==> src/rtl/fp_mant_normalize_round_if.sv <==
// ----------------------------------------------------------------------------
// fp_mant_normalize_round_if
// Handshake bundle for the significand normalize/round stage.
//   Upstream side  : in_valid, in_ready, in_mant[MW], in_exp[EW]
//   Downstream side: out_valid, out_ready, out_mant[OW], out_exp[EW],
//                    out_zero, out_ovf, out_unf
// Modports:
//   master : the environment (drives inputs and out_ready, observes results)
//   slave  : the stage itself
// ----------------------------------------------------------------------------
interface fp_mant_normalize_round_if #(
    parameter int MW = 48,
    parameter int OW = 24,
    parameter int EW = 10
);
    logic          in_valid;
    logic          in_ready;
    logic [MW-1:0] in_mant;
    logic [EW-1:0] in_exp;

    logic          out_valid;
    logic          out_ready;
    logic [OW-1:0] out_mant;
    logic [EW-1:0] out_exp;
    logic          out_zero;
    logic          out_ovf;
    logic          out_unf;

    modport master (
        output in_valid, in_mant, in_exp, out_ready,
        input  in_ready, out_valid, out_mant, out_exp, out_zero, out_ovf, out_unf
    );

    modport slave (
        input  in_valid, in_mant, in_exp, out_ready,
        output in_ready, out_valid, out_mant, out_exp, out_zero, out_ovf, out_unf
    );
endinterface

==> src/rtl/fp_mant_normalize_round.sv <==
// ----------------------------------------------------------------------------
// fp_mant_normalize_round
// Multi-cycle post-adder / post-multiplier stage. Takes a raw MW-bit
// significand in [0,4) (binary point between bits MW-2 and MW-3) with a
// signed biased working exponent, normalizes it one bit position per cycle
// so that bit MW-2 is the leading one, then rounds to OW bits (hidden bit
// included) with round-to-nearest-even.
// Ports:
//   clk  : rising-edge clock
//   rst  : asynchronous, active-high reset
//   bus  : slave side of fp_mant_normalize_round_if (valid/ready in and out)
// Timing: one operation in flight; in_ready only in IDLE, out_valid only in
// DONE. Latency from the accept edge is 2 + shifts, or a direct jump to DONE
// for a zero significand.
// ----------------------------------------------------------------------------
module fp_mant_normalize_round #(
    parameter int MW   = 48,
    parameter int OW   = 24,
    parameter int EW   = 10,
    parameter int EMAX = 255
) (
    input  logic                         clk,
    input  logic                         rst,
    fp_mant_normalize_round_if.slave     bus
);

    typedef enum logic [1:0] {
        IDLE  = 2'd0,
        NORM  = 2'd1,
        ROUND = 2'd2,
        DONE  = 2'd3
    } state_t;

    localparam logic [OW-1:0] MANT_ONE = {1'b1, {(OW-1){1'b0}}};

    state_t        state_q, state_d;
    logic [MW-1:0] m_q, m_d;        // working significand
    logic [EW-1:0] e_q, e_d;        // working exponent
    logic          s_q, s_d;        // sticky from the single right shift
    logic [OW-1:0] mant_q, mant_d;
    logic [EW-1:0] exp_q, exp_d;
    logic          zero_q, zero_d;
    logic          ovf_q, ovf_d;
    logic          unf_q, unf_d;

    // Rounding fields, valid once bit MW-2 holds the leading one.
    logic [OW-1:0] keep;
    logic          guard;
    logic          sticky;
    logic          round_up;
    logic [OW:0]   keep_inc;
    logic          round_carry;
    logic [EW-1:0] fin_exp;
    logic          ovf_flag;
    logic          unf_flag;

    // ------------------------------------------------------------------------
    // State and datapath registers
    // ------------------------------------------------------------------------
    // NOTE: sequential state uses non-blocking assignments so every register
    // samples the pre-edge value of every other register.
    always_ff @(posedge clk or posedge rst) begin
        if (rst) begin
            state_q <= IDLE;
            m_q     <= '0;
            e_q     <= '0;
            s_q     <= 1'b0;
            mant_q  <= '0;
            exp_q   <= '0;
            zero_q  <= 1'b0;
            ovf_q   <= 1'b0;
            unf_q   <= 1'b0;
        end else begin
            state_q <= state_d;
            m_q     <= m_d;
            e_q     <= e_d;
            s_q     <= s_d;
            mant_q  <= mant_d;
            exp_q   <= exp_d;
            zero_q  <= zero_d;
            ovf_q   <= ovf_d;
            unf_q   <= unf_d;
        end
    end

    // ------------------------------------------------------------------------
    // Rounding arithmetic (round-to-nearest-even on the normalized value)
    // ------------------------------------------------------------------------
    always_comb begin
        keep        = m_q[MW-2 -: OW];
        guard       = m_q[MW-2-OW];
        sticky      = s_q | (|m_q[MW-3-OW:0]);
        // Exact ties round up only when the kept LSB is odd.
        round_up    = guard & (sticky | keep[0]);
        keep_inc    = {1'b0, keep} + {{OW{1'b0}}, round_up};
        round_carry = keep_inc[OW];
    end

    // ------------------------------------------------------------------------
    // Next-state / datapath logic
    // ------------------------------------------------------------------------
    // NOTE: every variable gets a default before the case statement so no
    // path leaves one unassigned, which would infer a latch.
    always_comb begin
        state_d = state_q;
        m_d     = m_q;
        e_d     = e_q;
        s_d     = s_q;
        mant_d  = mant_q;
        exp_d   = exp_q;
        zero_d  = zero_q;
        ovf_d   = ovf_q;
        unf_d   = unf_q;
        fin_exp = '0;

        case (state_q)
            IDLE: begin
                if (bus.in_valid) begin
                    m_d = bus.in_mant;
                    e_d = bus.in_exp;
                    s_d = 1'b0;
                    if (bus.in_mant == '0) begin
                        // Zero skips normalization; result exponent is 0.
                        state_d = DONE;
                        fin_exp = '0;
                        mant_d  = '0;
                        exp_d   = '0;
                        zero_d  = 1'b1;
                    end else begin
                        state_d = NORM;
                    end
                end
            end

            NORM: begin
                if (m_q[MW-1]) begin
                    // Value in [2,4): one right shift, remember the lost bit.
                    m_d = {1'b0, m_q[MW-1:1]};
                    e_d = e_q + EW'(1);
                    s_d = s_q | m_q[0];
                end else if (!m_q[MW-2]) begin
                    m_d = {m_q[MW-2:0], 1'b0};
                    e_d = e_q - EW'(1);
                end else begin
                    state_d = ROUND;
                end
            end

            ROUND: begin
                // An all-ones keep field that rounds up becomes 1.0 * 2^(e+1).
                fin_exp = round_carry ? (e_q + EW'(1)) : e_q;
                mant_d  = round_carry ? MANT_ONE : keep_inc[OW-1:0];
                exp_d   = fin_exp;
                zero_d  = 1'b0;
                state_d = DONE;
            end

            DONE: begin
                if (bus.out_ready) begin
                    state_d = IDLE;
                end
            end

            default: state_d = IDLE;
        endcase

        // Flags follow the exponent being written in this cycle.
        ovf_flag = (int'($signed(fin_exp)) >= EMAX);
        unf_flag = (int'($signed(fin_exp)) <= 0);
        if ((state_q == ROUND) || ((state_q == IDLE) && bus.in_valid && (bus.in_mant == '0))) begin
            ovf_d = ovf_flag;
            unf_d = unf_flag;
        end
    end

    // ------------------------------------------------------------------------
    // Outputs
    // ------------------------------------------------------------------------
    assign bus.in_ready  = (state_q == IDLE);
    assign bus.out_valid = (state_q == DONE);
    assign bus.out_mant  = mant_q;
    assign bus.out_exp   = exp_q;
    assign bus.out_zero  = zero_q;
    assign bus.out_ovf   = ovf_q;
    assign bus.out_unf   = unf_q;

endmodule

==> src/flat_wrapper.sv <==
// flat-port wrapper written by rule: the top's interface ports become plain ports
module fp_mant_normalize_round_flat 
#(
    parameter int MW   = 48,
    parameter int OW   = 24,
    parameter int EW   = 10,
    parameter int EMAX = 255
)
  (clk, rst, bus_in_valid, bus_in_mant, bus_in_exp, bus_out_ready, bus_in_ready, bus_out_valid, bus_out_mant, bus_out_exp, bus_out_zero, bus_out_ovf, bus_out_unf);
  fp_mant_normalize_round_if #(.MW(MW), .OW(OW), .EW(EW)) bus_i ();
  input  logic clk;
  input  logic rst;
  input wire logic [$bits(bus_i.in_valid)-1:0] bus_in_valid;
  input wire logic [$bits(bus_i.in_mant)-1:0] bus_in_mant;
  input wire logic [$bits(bus_i.in_exp)-1:0] bus_in_exp;
  input wire logic [$bits(bus_i.out_ready)-1:0] bus_out_ready;
  output wire logic [$bits(bus_i.in_ready)-1:0] bus_in_ready;
  output wire logic [$bits(bus_i.out_valid)-1:0] bus_out_valid;
  output wire logic [$bits(bus_i.out_mant)-1:0] bus_out_mant;
  output wire logic [$bits(bus_i.out_exp)-1:0] bus_out_exp;
  output wire logic [$bits(bus_i.out_zero)-1:0] bus_out_zero;
  output wire logic [$bits(bus_i.out_ovf)-1:0] bus_out_ovf;
  output wire logic [$bits(bus_i.out_unf)-1:0] bus_out_unf;
  assign bus_i.in_valid = bus_in_valid;
  assign bus_i.in_mant = bus_in_mant;
  assign bus_i.in_exp = bus_in_exp;
  assign bus_i.out_ready = bus_out_ready;
  assign bus_in_ready = bus_i.in_ready;
  assign bus_out_valid = bus_i.out_valid;
  assign bus_out_mant = bus_i.out_mant;
  assign bus_out_exp = bus_i.out_exp;
  assign bus_out_zero = bus_i.out_zero;
  assign bus_out_ovf = bus_i.out_ovf;
  assign bus_out_unf = bus_i.out_unf;
  fp_mant_normalize_round #(.MW(MW), .OW(OW), .EW(EW), .EMAX(EMAX)) u_core (.clk(clk), .rst(rst), .bus(bus_i));
endmodule
==> config.mk <==
export PLATFORM = ihp-sg13g2
export DESIGN_NAME = fp_mant_normalize_round_flat
export DESIGN_NICKNAME = d
export VERILOG_FILES = /design/src/rtl/fp_mant_normalize_round_if.sv /design/src/rtl/fp_mant_normalize_round.sv /design/src/flat_wrapper.sv
export SDC_FILE = /design/constraint.sdc
export NUM_CORES = 1
export LEC_CHECK = 0
export ABC_CLOCK_PERIOD_IN_PS = 2790
export CAP_MARGIN = 0
export CORE_MARGIN = 20
export CORE_UTILIZATION = 55
export CTS_CLUSTER_SIZE = 6
export DETAILED_ROUTE_END_ITERATION = 16
export DONT_BUFFER_PORTS = 1
export PLACE_DENSITY = 0.75
export SETUP_SLACK_MARGIN = 0.05
export SKIP_CTS_REPAIR_TIMING = 1
export SYNTH_ARGS = -nofsm -noshare
export SYNTH_HDL_FRONTEND = slang
export SYNTH_SLANG_ARGS = --single-unit
==> constraint.sdc <==
create_clock -name clk -period 2.79 [get_ports clk]
set_input_delay 0.1395 -clock clk [delete_from_list [all_inputs] [get_ports clk]]
set_output_delay 0.1395 -clock clk [all_outputs]
set_load 0.02 [all_outputs]
==> results of run 1 <==
-- logic make-up after synthesis --
kind of cell / count (synthesis) / synth area share, %
and+or+nand+nor: 380 / 28.50
AOI/OAI and AO/OA: 196 / 16.80
buffers and inverters: 107 / 8.715
DFF: 98 / 41.33
xor gates and xnor gates: 31 / 3.873
muxes: 5 / 0.7809
-- critical path: cells and delay by family, from the launching register on --
family	cells	cell delay [ns]
flops	1	0.20
simple gates	3	0.65
compound gates	2	0.37
buf+inv	3	0.45
-- sequential cells by signal (all words and copies together) (netlist names) --
register and count:
u_core.bus.out_exp 10, u_core.bus.out_mant 24, u_core.bus.out_ovf 1, u_core.bus.out_unf 1, u_core.bus.out_zero 1, u_core.e_q 10
u_core.m_q 48, u_core.s_q 1, u_core.state_q 2
-- per-stage QoR --
stage                     hold WS [ns]  util (%)  instances  power, mW
after floorplan                 0.2417         -        817      5.217
after global placement          0.2441     56.27        825      5.592
after detailed placement        0.2469     56.27        825      5.681
after CTS                     -0.06161     60.35        856      7.012
after global routing          0.003507     61.15        866      7.453
final                          0.01028     61.15        866      7.020
-- layer usage --
layer   global-route usage, %  vias up  wire, µm
Metal1                      -     2995         -
Metal2                  22.96     2764     11730
Metal3                  15.82      244     11680
Metal4                 0.4227        0      1331
Metal5                      0        -         0
-- synthesized netlist by cell type, types with 8 or more instances --
master    instances
inv_1            17
nand2_1         126
nor4_1           20
a22oi_1           8
buf_8            11
nand3_1         125
buf_1            51
dfrbpq_1         98
a21oi_1          21
o21ai_1         124
nand4_1          12
a21o_1           41
buf_2            20
xnor2_1          24
and2_1           20
nor3_1           10
nor2_1           40
-- layout make-up --
type / instances / area [µm²] / area share [%]
Inverter: 18 / 99.79 / 0.8049
Multi-Input combinational cell: 612 / 5804 / 46.82
Timing Repair Buffer: 107 / 867.3 / 6.995
Clock inverter: 14 / 76.20 / 0.6147
Clock buffer: 17 / 749.3 / 6.044
Sequential cell: 98 / 4801 / 38.72
-- how the worst min path moves through the flow --
stage / endpoint / slack, ns
after CTS: u_core.e_q[0] / -0.06
after floorplan: u_core.e_q[0] / 0.24
after global routing: u_core.m_q[39] / 0.004
after global placement: u_core.e_q[0] / 0.24
after detailed placement: u_core.e_q[0] / 0.25
final: u_core.state_q[0] / 0.01
-- power by group --
part           total [mW]  switching [mW]  internal [mW]
Combinational        2.27            1.42          0.852
Sequential           3.44           0.588           2.85
Clock                1.31           0.438          0.874
==> impl_metrics.prom, run 1 <==
# TYPE chip_impl_metric gauge
chip_impl_info{name="cp-end-kind",value="flop"} 1
chip_impl_metric{name="routed_wire_length_per_instance",unit="µm"} 28.58
chip_impl_metric{name="layout_worst_path_cycle_share",unit="%"} 63.70
chip_impl_info{name="outcome",value="complete, but fails checks"} 1
chip_impl_metric{name="detail_route.drc_violations",unit=""} 0
chip_impl_metric{name="h-tree-depth",unit=""} 4
chip_impl_info{name="critPathKind",value="flop to flop"} 1
chip_impl_metric{name="dp_slack",unit="ns"} 0.9339
chip_impl_metric{name="syn_area",unit="µm²"} 11620
chip_impl_metric{name="p_leak",unit="nW"} 565.3
chip_impl_metric{name="dpl-instance-area",unit="µm²"} 11410
chip_impl_metric{name="area_growth_syn_to_layout",unit="%"} 6.716
chip_impl_info{name="crit_path_cell_trace",value="nor4_1, nand4_1, nor4_2, a21oi_1, buf_1, buf_1, buf_1, a21o_1"} 1
chip_impl_metric{name="critPathMaxStageDelay",unit="ns"} 0.29
chip_impl_metric{name="yosys_register_bits",unit=""} 98
chip_impl_info{name="mostFrequentLayoutCells",value="126 x nand2_1, 125 x nand3_1, 124 x o21ai_1, 98 x dfrbpq_1, 97 x buf_1"} 1
chip_impl_metric{name="fill_cells",unit=""} 1045
chip_impl_metric{name="detailedPlacementHpwl",unit="µm"} 19680
chip_impl_metric{name="timing_hold_violations_final",unit=""} 0
chip_impl_info{name="hold_path.startpoint",value="bus_out_ready"} 1
chip_impl_metric{name="clock_sinks",unit=""} 98
chip_impl_metric{name="grt_max_degree",unit=""} 17
chip_impl_info{name="synth_flop_cell",value="dfrbpq_1"} 1
chip_impl_metric{name="required_worst_endpoint",unit="ns"} 2.98
chip_impl_metric{name="num_tap_cells",unit=""} 0
chip_impl_metric{name="worstPathArrival",unit="ns"} 1.97
chip_impl_metric{name="clkSlewWorstSetupHoldPaths",unit="ns"} 0.03
chip_impl_info{name="cell_types_occupying_the_most_area_after_synthesis",value="dfrbpq_1 41%, nand3_1 9.8%, o21ai_1 9.7%"} 1
chip_impl_metric{name="grt_antenna_before_repair",unit=""} 0
chip_impl_metric{name="floorplan.die_area",unit="µm²"} 34350
chip_impl_metric{name="drtIter0Drc",unit=""} 453
chip_impl_metric{name="syn-instance-count",unit=""} 817
chip_impl_metric{name="cap_violations",unit=""} 0
chip_impl_info{name="setup.worst_path.end",value="u_core.bus.out_exp[2]"} 1
chip_impl_metric{name="initial_utilization",unit="%"} 57.30
chip_impl_metric{name="count_of_final_max_slew_check_failures",unit=""} 0
chip_impl_metric{name="postLayoutSetupSlackWorst",unit="ns"} 1.013
chip_impl_metric{name="die_h",unit="µm"} 185.3
chip_impl_metric{name="final_nets",unit=""} 916
chip_impl_metric{name="sequential_element_share_of_the_synthesized_area",unit="%"} 41.33
chip_impl_info{name="clockRootBuffer",value="buf_8"} 1
chip_impl_metric{name="synth_cell_type_count",unit=""} 32
chip_impl_metric{name="slew_headroom",unit="%"} 85.19
chip_impl_metric{name="vdd_drop_max",unit="mV"} 6.485
chip_impl_metric{name="grt_pass1_wl",unit="µm"} 38100
chip_impl_metric{name="die_width",unit="µm"} 185.3
chip_impl_metric{name="grtUsageTotal",unit="%"} 9.591
chip_impl_metric{name="row_count",unit=""} 37
chip_impl_metric{name="drv_fanout",unit=""} 1
chip_impl_metric{name="fmax",unit="MHz"} 562.6
chip_impl_metric{name="tightestPinTransition",unit="ns"} 0.3713
chip_impl_info{name="mostFrequentLayoutCell",value="nand2_1"} 1
chip_impl_metric{name="drt_first_pass_iters",unit=""} 4
chip_impl_info{name="startpoint",value="u_core.state_q[0]"} 1
chip_impl_metric{name="reg2reg_setup_slack",unit="ns"} 1.01
chip_impl_info{name="crit_path_start_kind",value="flop"} 1
chip_impl_metric{name="hold_path_depth",unit=""} 2
chip_impl_metric{name="synth_fp_nets",unit=""} 879
chip_impl_metric{name="post_route_cells_drive_above_1_share",unit="%"} 2.656
chip_impl_metric{name="cts.path.max_buffers",unit=""} 2
chip_impl_metric{name="io_buffer_count",unit=""} 0
chip_impl_metric{name="setup-violations-final",unit=""} 0
chip_impl_metric{name="num_vias",unit=""} 6003
chip_impl_info{name="yosysTopAreaCell",value="dfrbpq_1"} 1
chip_impl_metric{name="synth_top_cell_area_share",unit="%"} 41.33
chip_impl_metric{name="setup-tns-final",unit="ns"} 0
chip_impl_info{name="violations_in_the_final_reports",value="max-fanout violations"} 1
chip_impl_metric{name="antenna-diode-count",unit=""} 0
chip_impl_info{name="hold_class",value="input port to flop"} 1
chip_impl_metric{name="skew",unit="ns"} 0.02169
chip_impl_metric{name="worst_r2r_path_depth",unit=""} 8
chip_impl_metric{name="syn_area_per_cell",unit="µm²"} 14.22
chip_impl_metric{name="io-pin-count",unit=""} 101
chip_impl_metric{name="wl",unit="µm"} 24750
chip_impl_metric{name="route.detailed.vias_per_inst",unit=""} 6.932
chip_impl_metric{name="yosysWarningCount",unit=""} 1
chip_impl_info{name="crit_slowest_cell",value="nor4_2"} 1
chip_impl_metric{name="route.antenna.remaining_nets",unit=""} 0
chip_impl_info{name="tritoncts",value="done"} 1
chip_impl_info{name="r2r-end",value="u_core.bus.out_exp[2]"} 1
chip_impl_metric{name="via_count_of_the_first_global_routing_pass",unit=""} 5773
chip_impl_metric{name="period_minus_slack",unit="ns"} 1.777
chip_impl_metric{name="cts-buffers-inserted",unit=""} 17
chip_impl_metric{name="gp_congestion",unit=""} 0.5361
chip_impl_info{name="grt_setup_unrepaired",value="false"} 1
chip_impl_info{name="timing.rr.start",value="u_core.state_q[0]"} 1
chip_impl_metric{name="clock_latency",unit="ns"} 0.31
chip_impl_metric{name="critPathMaxFanout",unit=""} 8
chip_impl_metric{name="grt_overflow_total",unit=""} 0
chip_impl_metric{name="powerDensity",unit="nW/µm²"} 566.2
chip_impl_metric{name="core_area",unit="µm²"} 20270
chip_impl_info{name="crit_path_frequent_cell",value="buf_1"} 1
chip_impl_metric{name="final_design_area_no_fill",unit="µm²"} 12400
(Power assumes the default switching activity.)
==> run 2, diff against run 1 <==
--- a/config.mk
+++ b/config.mk
@@ -5,7 +5,7 @@
 export SDC_FILE = /design/constraint.sdc
 export NUM_CORES = 1
 export LEC_CHECK = 0
-export ABC_CLOCK_PERIOD_IN_PS = 2790
+export ABC_CLOCK_PERIOD_IN_PS = 1700
 export CAP_MARGIN = 0
 export CORE_MARGIN = 20
 export CORE_UTILIZATION = 55
==> constraint.sdc (replaced) <==
create_clock -name clk -period 1.7 [get_ports clk]
set_input_delay 0.085 -clock clk [delete_from_list [all_inputs] [get_ports clk]]
set_output_delay 0.085 -clock clk [all_outputs]
set_load 0.02 [all_outputs]
==> run 2 against run 1 <==
Against the previous run:
- the flow finishes with violations (negative hold slack, max-fanout violations)
- largest cell class unchanged
- critical path type unchanged
- clock-buffer cell count did not move
- sequential share of layout area shrank 2.7 points
- global-route usage up 0.44 points
==> impl_metrics.prom, run 2 (synthesis gave the netlist of run 1 again) <==
# TYPE chip_impl_metric gauge
chip_impl_info{name="outcome",value="complete, but fails checks"} 1
chip_impl_info{name="violations_in_the_final_reports",value="negative hold slack, max-fanout violations"} 1
chip_impl_metric{name="slew_headroom",unit="%"} 82.66
chip_impl_metric{name="p_int",unit="mW"} 7.658
chip_impl_metric{name="dp_slack",unit="ns"} 0.1376
chip_impl_metric{name="final_nets",unit=""} 985
chip_impl_info{name="critPathKind",value="flop to flop"} 1
chip_impl_metric{name="vdd_drop_max",unit="mV"} 54.04
chip_impl_metric{name="skew",unit="ns"} 0.01020
chip_impl_metric{name="metal2_usage",unit="%"} 24.83
chip_impl_metric{name="die_h",unit="µm"} 185.3
chip_impl_metric{name="num_vias",unit=""} 6362
chip_impl_metric{name="h-tree-depth",unit=""} 4
chip_impl_metric{name="post-layout-total-power",unit="mW"} 11.85
chip_impl_metric{name="max_reg_flops",unit=""} 48
chip_impl_metric{name="worstPathArrival",unit="ns"} 1.72
chip_impl_metric{name="post_route_cells_drive_above_1_share",unit="%"} 3.636
chip_impl_metric{name="die_width",unit="µm"} 185.3
chip_impl_metric{name="power_frac_comb",unit="%"} 34.4
chip_impl_metric{name="p_leak",unit="nW"} 521.2
chip_impl_metric{name="initial_utilization",unit="%"} 57.30
chip_impl_metric{name="num_tap_cells",unit=""} 0
chip_impl_metric{name="dpl-instance-area",unit="µm²"} 11580
chip_impl_metric{name="grt_overflow_total",unit=""} 0
chip_impl_metric{name="required_worst_endpoint",unit="ns"} 1.88
chip_impl_metric{name="grtUsageTotal",unit="%"} 10.03
chip_impl_metric{name="grt_pass1_wl",unit="µm"} 39530
chip_impl_metric{name="drt_first_pass_iters",unit=""} 4
chip_impl_metric{name="gr-usage-metal3",unit="%"} 16.16
chip_impl_info{name="crit_path_start_kind",value="flop"} 1
chip_impl_metric{name="floorplan.die_area",unit="µm²"} 34350
chip_impl_metric{name="layout_worst_path_cycle_share",unit="%"} 90.24
chip_impl_metric{name="io-pin-count",unit=""} 101
chip_impl_metric{name="cap_violations",unit=""} 0
chip_impl_metric{name="final_design_area_no_fill",unit="µm²"} 13330
chip_impl_metric{name="row_count",unit=""} 37
chip_impl_metric{name="clock_latency",unit="ns"} 0.30
chip_impl_metric{name="route.antenna.remaining_nets",unit=""} 0
chip_impl_metric{name="io_buffer_count",unit=""} 0
chip_impl_info{name="mostFrequentLayoutCells",value="126 x nand2_1, 125 x nand3_1, 124 x o21ai_1, 112 x buf_1, 98 x dfrbpq_1"} 1
chip_impl_info{name="cp-end-kind",value="flop"} 1
chip_impl_info{name="mostFrequentLayoutCell",value="nand2_1"} 1
chip_impl_info{name="crit_path_cell_trace",value="buf_1, inv_1, nand2_1, a21oi_1, buf_1, a21o_1"} 1
chip_impl_metric{name="global_route.usage.metal4",unit="%"} 0.1057
chip_impl_metric{name="antenna-diode-count",unit=""} 0
chip_impl_metric{name="drtIter0Drc",unit=""} 539
chip_impl_metric{name="critPathMaxStageDelay",unit="ns"} 0.39
chip_impl_metric{name="grt_max_degree",unit=""} 17
chip_impl_metric{name="routed_wire_length_per_instance",unit="µm"} 29.21
chip_impl_metric{name="clkSlewWorstSetupHoldPaths",unit="ns"} 0.03
chip_impl_info{name="crit_slowest_cell",value="a21oi_1"} 1
chip_impl_metric{name="count_of_final_max_slew_check_failures",unit=""} 0
chip_impl_metric{name="period_minus_slack",unit="ns"} 1.534
chip_impl_metric{name="worst_slack_on_hold_paths",unit="ns"} -0.004464
chip_impl_metric{name="clock_sinks",unit=""} 98
chip_impl_metric{name="detailedPlacementHpwl",unit="µm"} 20650
chip_impl_metric{name="gp_congestion",unit=""} 0.5573
chip_impl_info{name="crit_path_frequent_cell",value="buf_1"} 1
chip_impl_info{name="tritoncts",value="done"} 1
chip_impl_metric{name="cts.path.max_buffers",unit=""} 2
chip_impl_metric{name="share_clk_of_total_power",unit="%"} 18.3
chip_impl_metric{name="detail_route.drc_violations",unit=""} 0
chip_impl_metric{name="setup-tns-final",unit="ns"} 0
chip_impl_metric{name="drv_fanout",unit=""} 1
chip_impl_metric{name="p_sw",unit="mW"} 4.193
chip_impl_info{name="registers.top_by_ff_count",value="u_core.m_q"} 1
chip_impl_metric{name="core_area",unit="µm²"} 20270
chip_impl_metric{name="route.detailed.vias_per_inst",unit=""} 6.804
chip_impl_metric{name="via_count_of_the_first_global_routing_pass",unit=""} 5900
chip_impl_metric{name="powerDensity",unit="nW/µm²"} 888.8
chip_impl_info{name="grt-busiest-layer",value="Metal2"} 1
chip_impl_metric{name="area_growth_syn_to_layout",unit="%"} 14.77
chip_impl_metric{name="timing_hold_violations_final",unit=""} 1
chip_impl_metric{name="net_sw_share",unit="%"} 35.38
chip_impl_info{name="clockRootBuffer",value="buf_8"} 1
chip_impl_metric{name="setup-violations-final",unit=""} 0
chip_impl_metric{name="grt_antenna_before_repair",unit=""} 0
chip_impl_metric{name="cts-buffers-inserted",unit=""} 17
chip_impl_metric{name="power_frac_seq",unit="%"} 47.3
chip_impl_info{name="hold_class",value="input port to flop"} 1
chip_impl_metric{name="tightestPinTransition",unit="ns"} 0.4348
chip_impl_metric{name="critPathMaxFanout",unit=""} 8
chip_impl_metric{name="fmax",unit="MHz"} 651.9
chip_impl_info{name="grt_setup_unrepaired",value="false"} 1
chip_impl_metric{name="postLayoutSetupSlackWorst",unit="ns"} 0.1660
chip_impl_metric{name="wl",unit="µm"} 27310
## run 2: cell types whose count changed in the layout (fill, tap and decap cells not counted)
cell / delta
nor2_1: -1
nor2_2: +1
buf_2: +8
inv_2: +1
dlygate4sd3_1: +45
inv_1: -1
buf_4: +1
buf_1: +15
## run 2: worst paths after layout
path	endpoint	slack, ns	startpoint	cells past startpoint
setup / recovery	u_core.bus.out_mant[8]	0.17	u_core.state_q[0]	6
hold / removal	u_core.e_q[4]	-0.004	bus_in_exp[4]	3
setup reg to reg	u_core.bus.out_mant[8]	0.17	u_core.state_q[0]	6
hold reg to reg	u_core.s_q	0.31	u_core.s_q	2
max in group asynchronous	u_core.m_q[1]	0.71	rst	5
min in group asynchronous	u_core.bus.out_ovf	0.34	rst	2
## run 2: through the flow
stage	cells	utilization [%]	hold WS, ns
floorplan	817	-	0.1872
global placement	845	57.07	0.2118
detailed placement	846	57.11	0.2128
CTS	877	61.18	-0.1205
global route	935	65.77	0.004349
finish	935	65.77	-0.004464
## run 2: power groups by stage
stage               clock, mW  combinational, mW  sequential, mW
floorplan                   0               3.34            5.21
global placement            0               3.67            5.61
detailed placement          0               3.82            5.65
CTS                      2.19               3.85            5.62
global route             2.28               4.51            5.73
finish                   2.17               4.08            5.61
## run 2: layout make-up
class                      count  area (µm²)
inverter                      18       101.6
sequential                    98        4801
multi-input combinational    612        5808
timing repair buffer         176        1798
fill                         996        6940
clock buffer                  17       749.3
clock inverter                14       76.20
## run 2: worst max-delay path, delay by kind of cell, from the launching register on
family	cells	cell delay, ns
buf+inv	3	0.53
compound gates	2	0.53
flops	1	0.19
simple gates	1	0.16
## run 2: layer usage
layer,up-vias,routed length (µm)
Metal1,3134,-
Metal2,2983,13420
Metal3,241,12500
Metal4,4,1365
Metal5,-,23
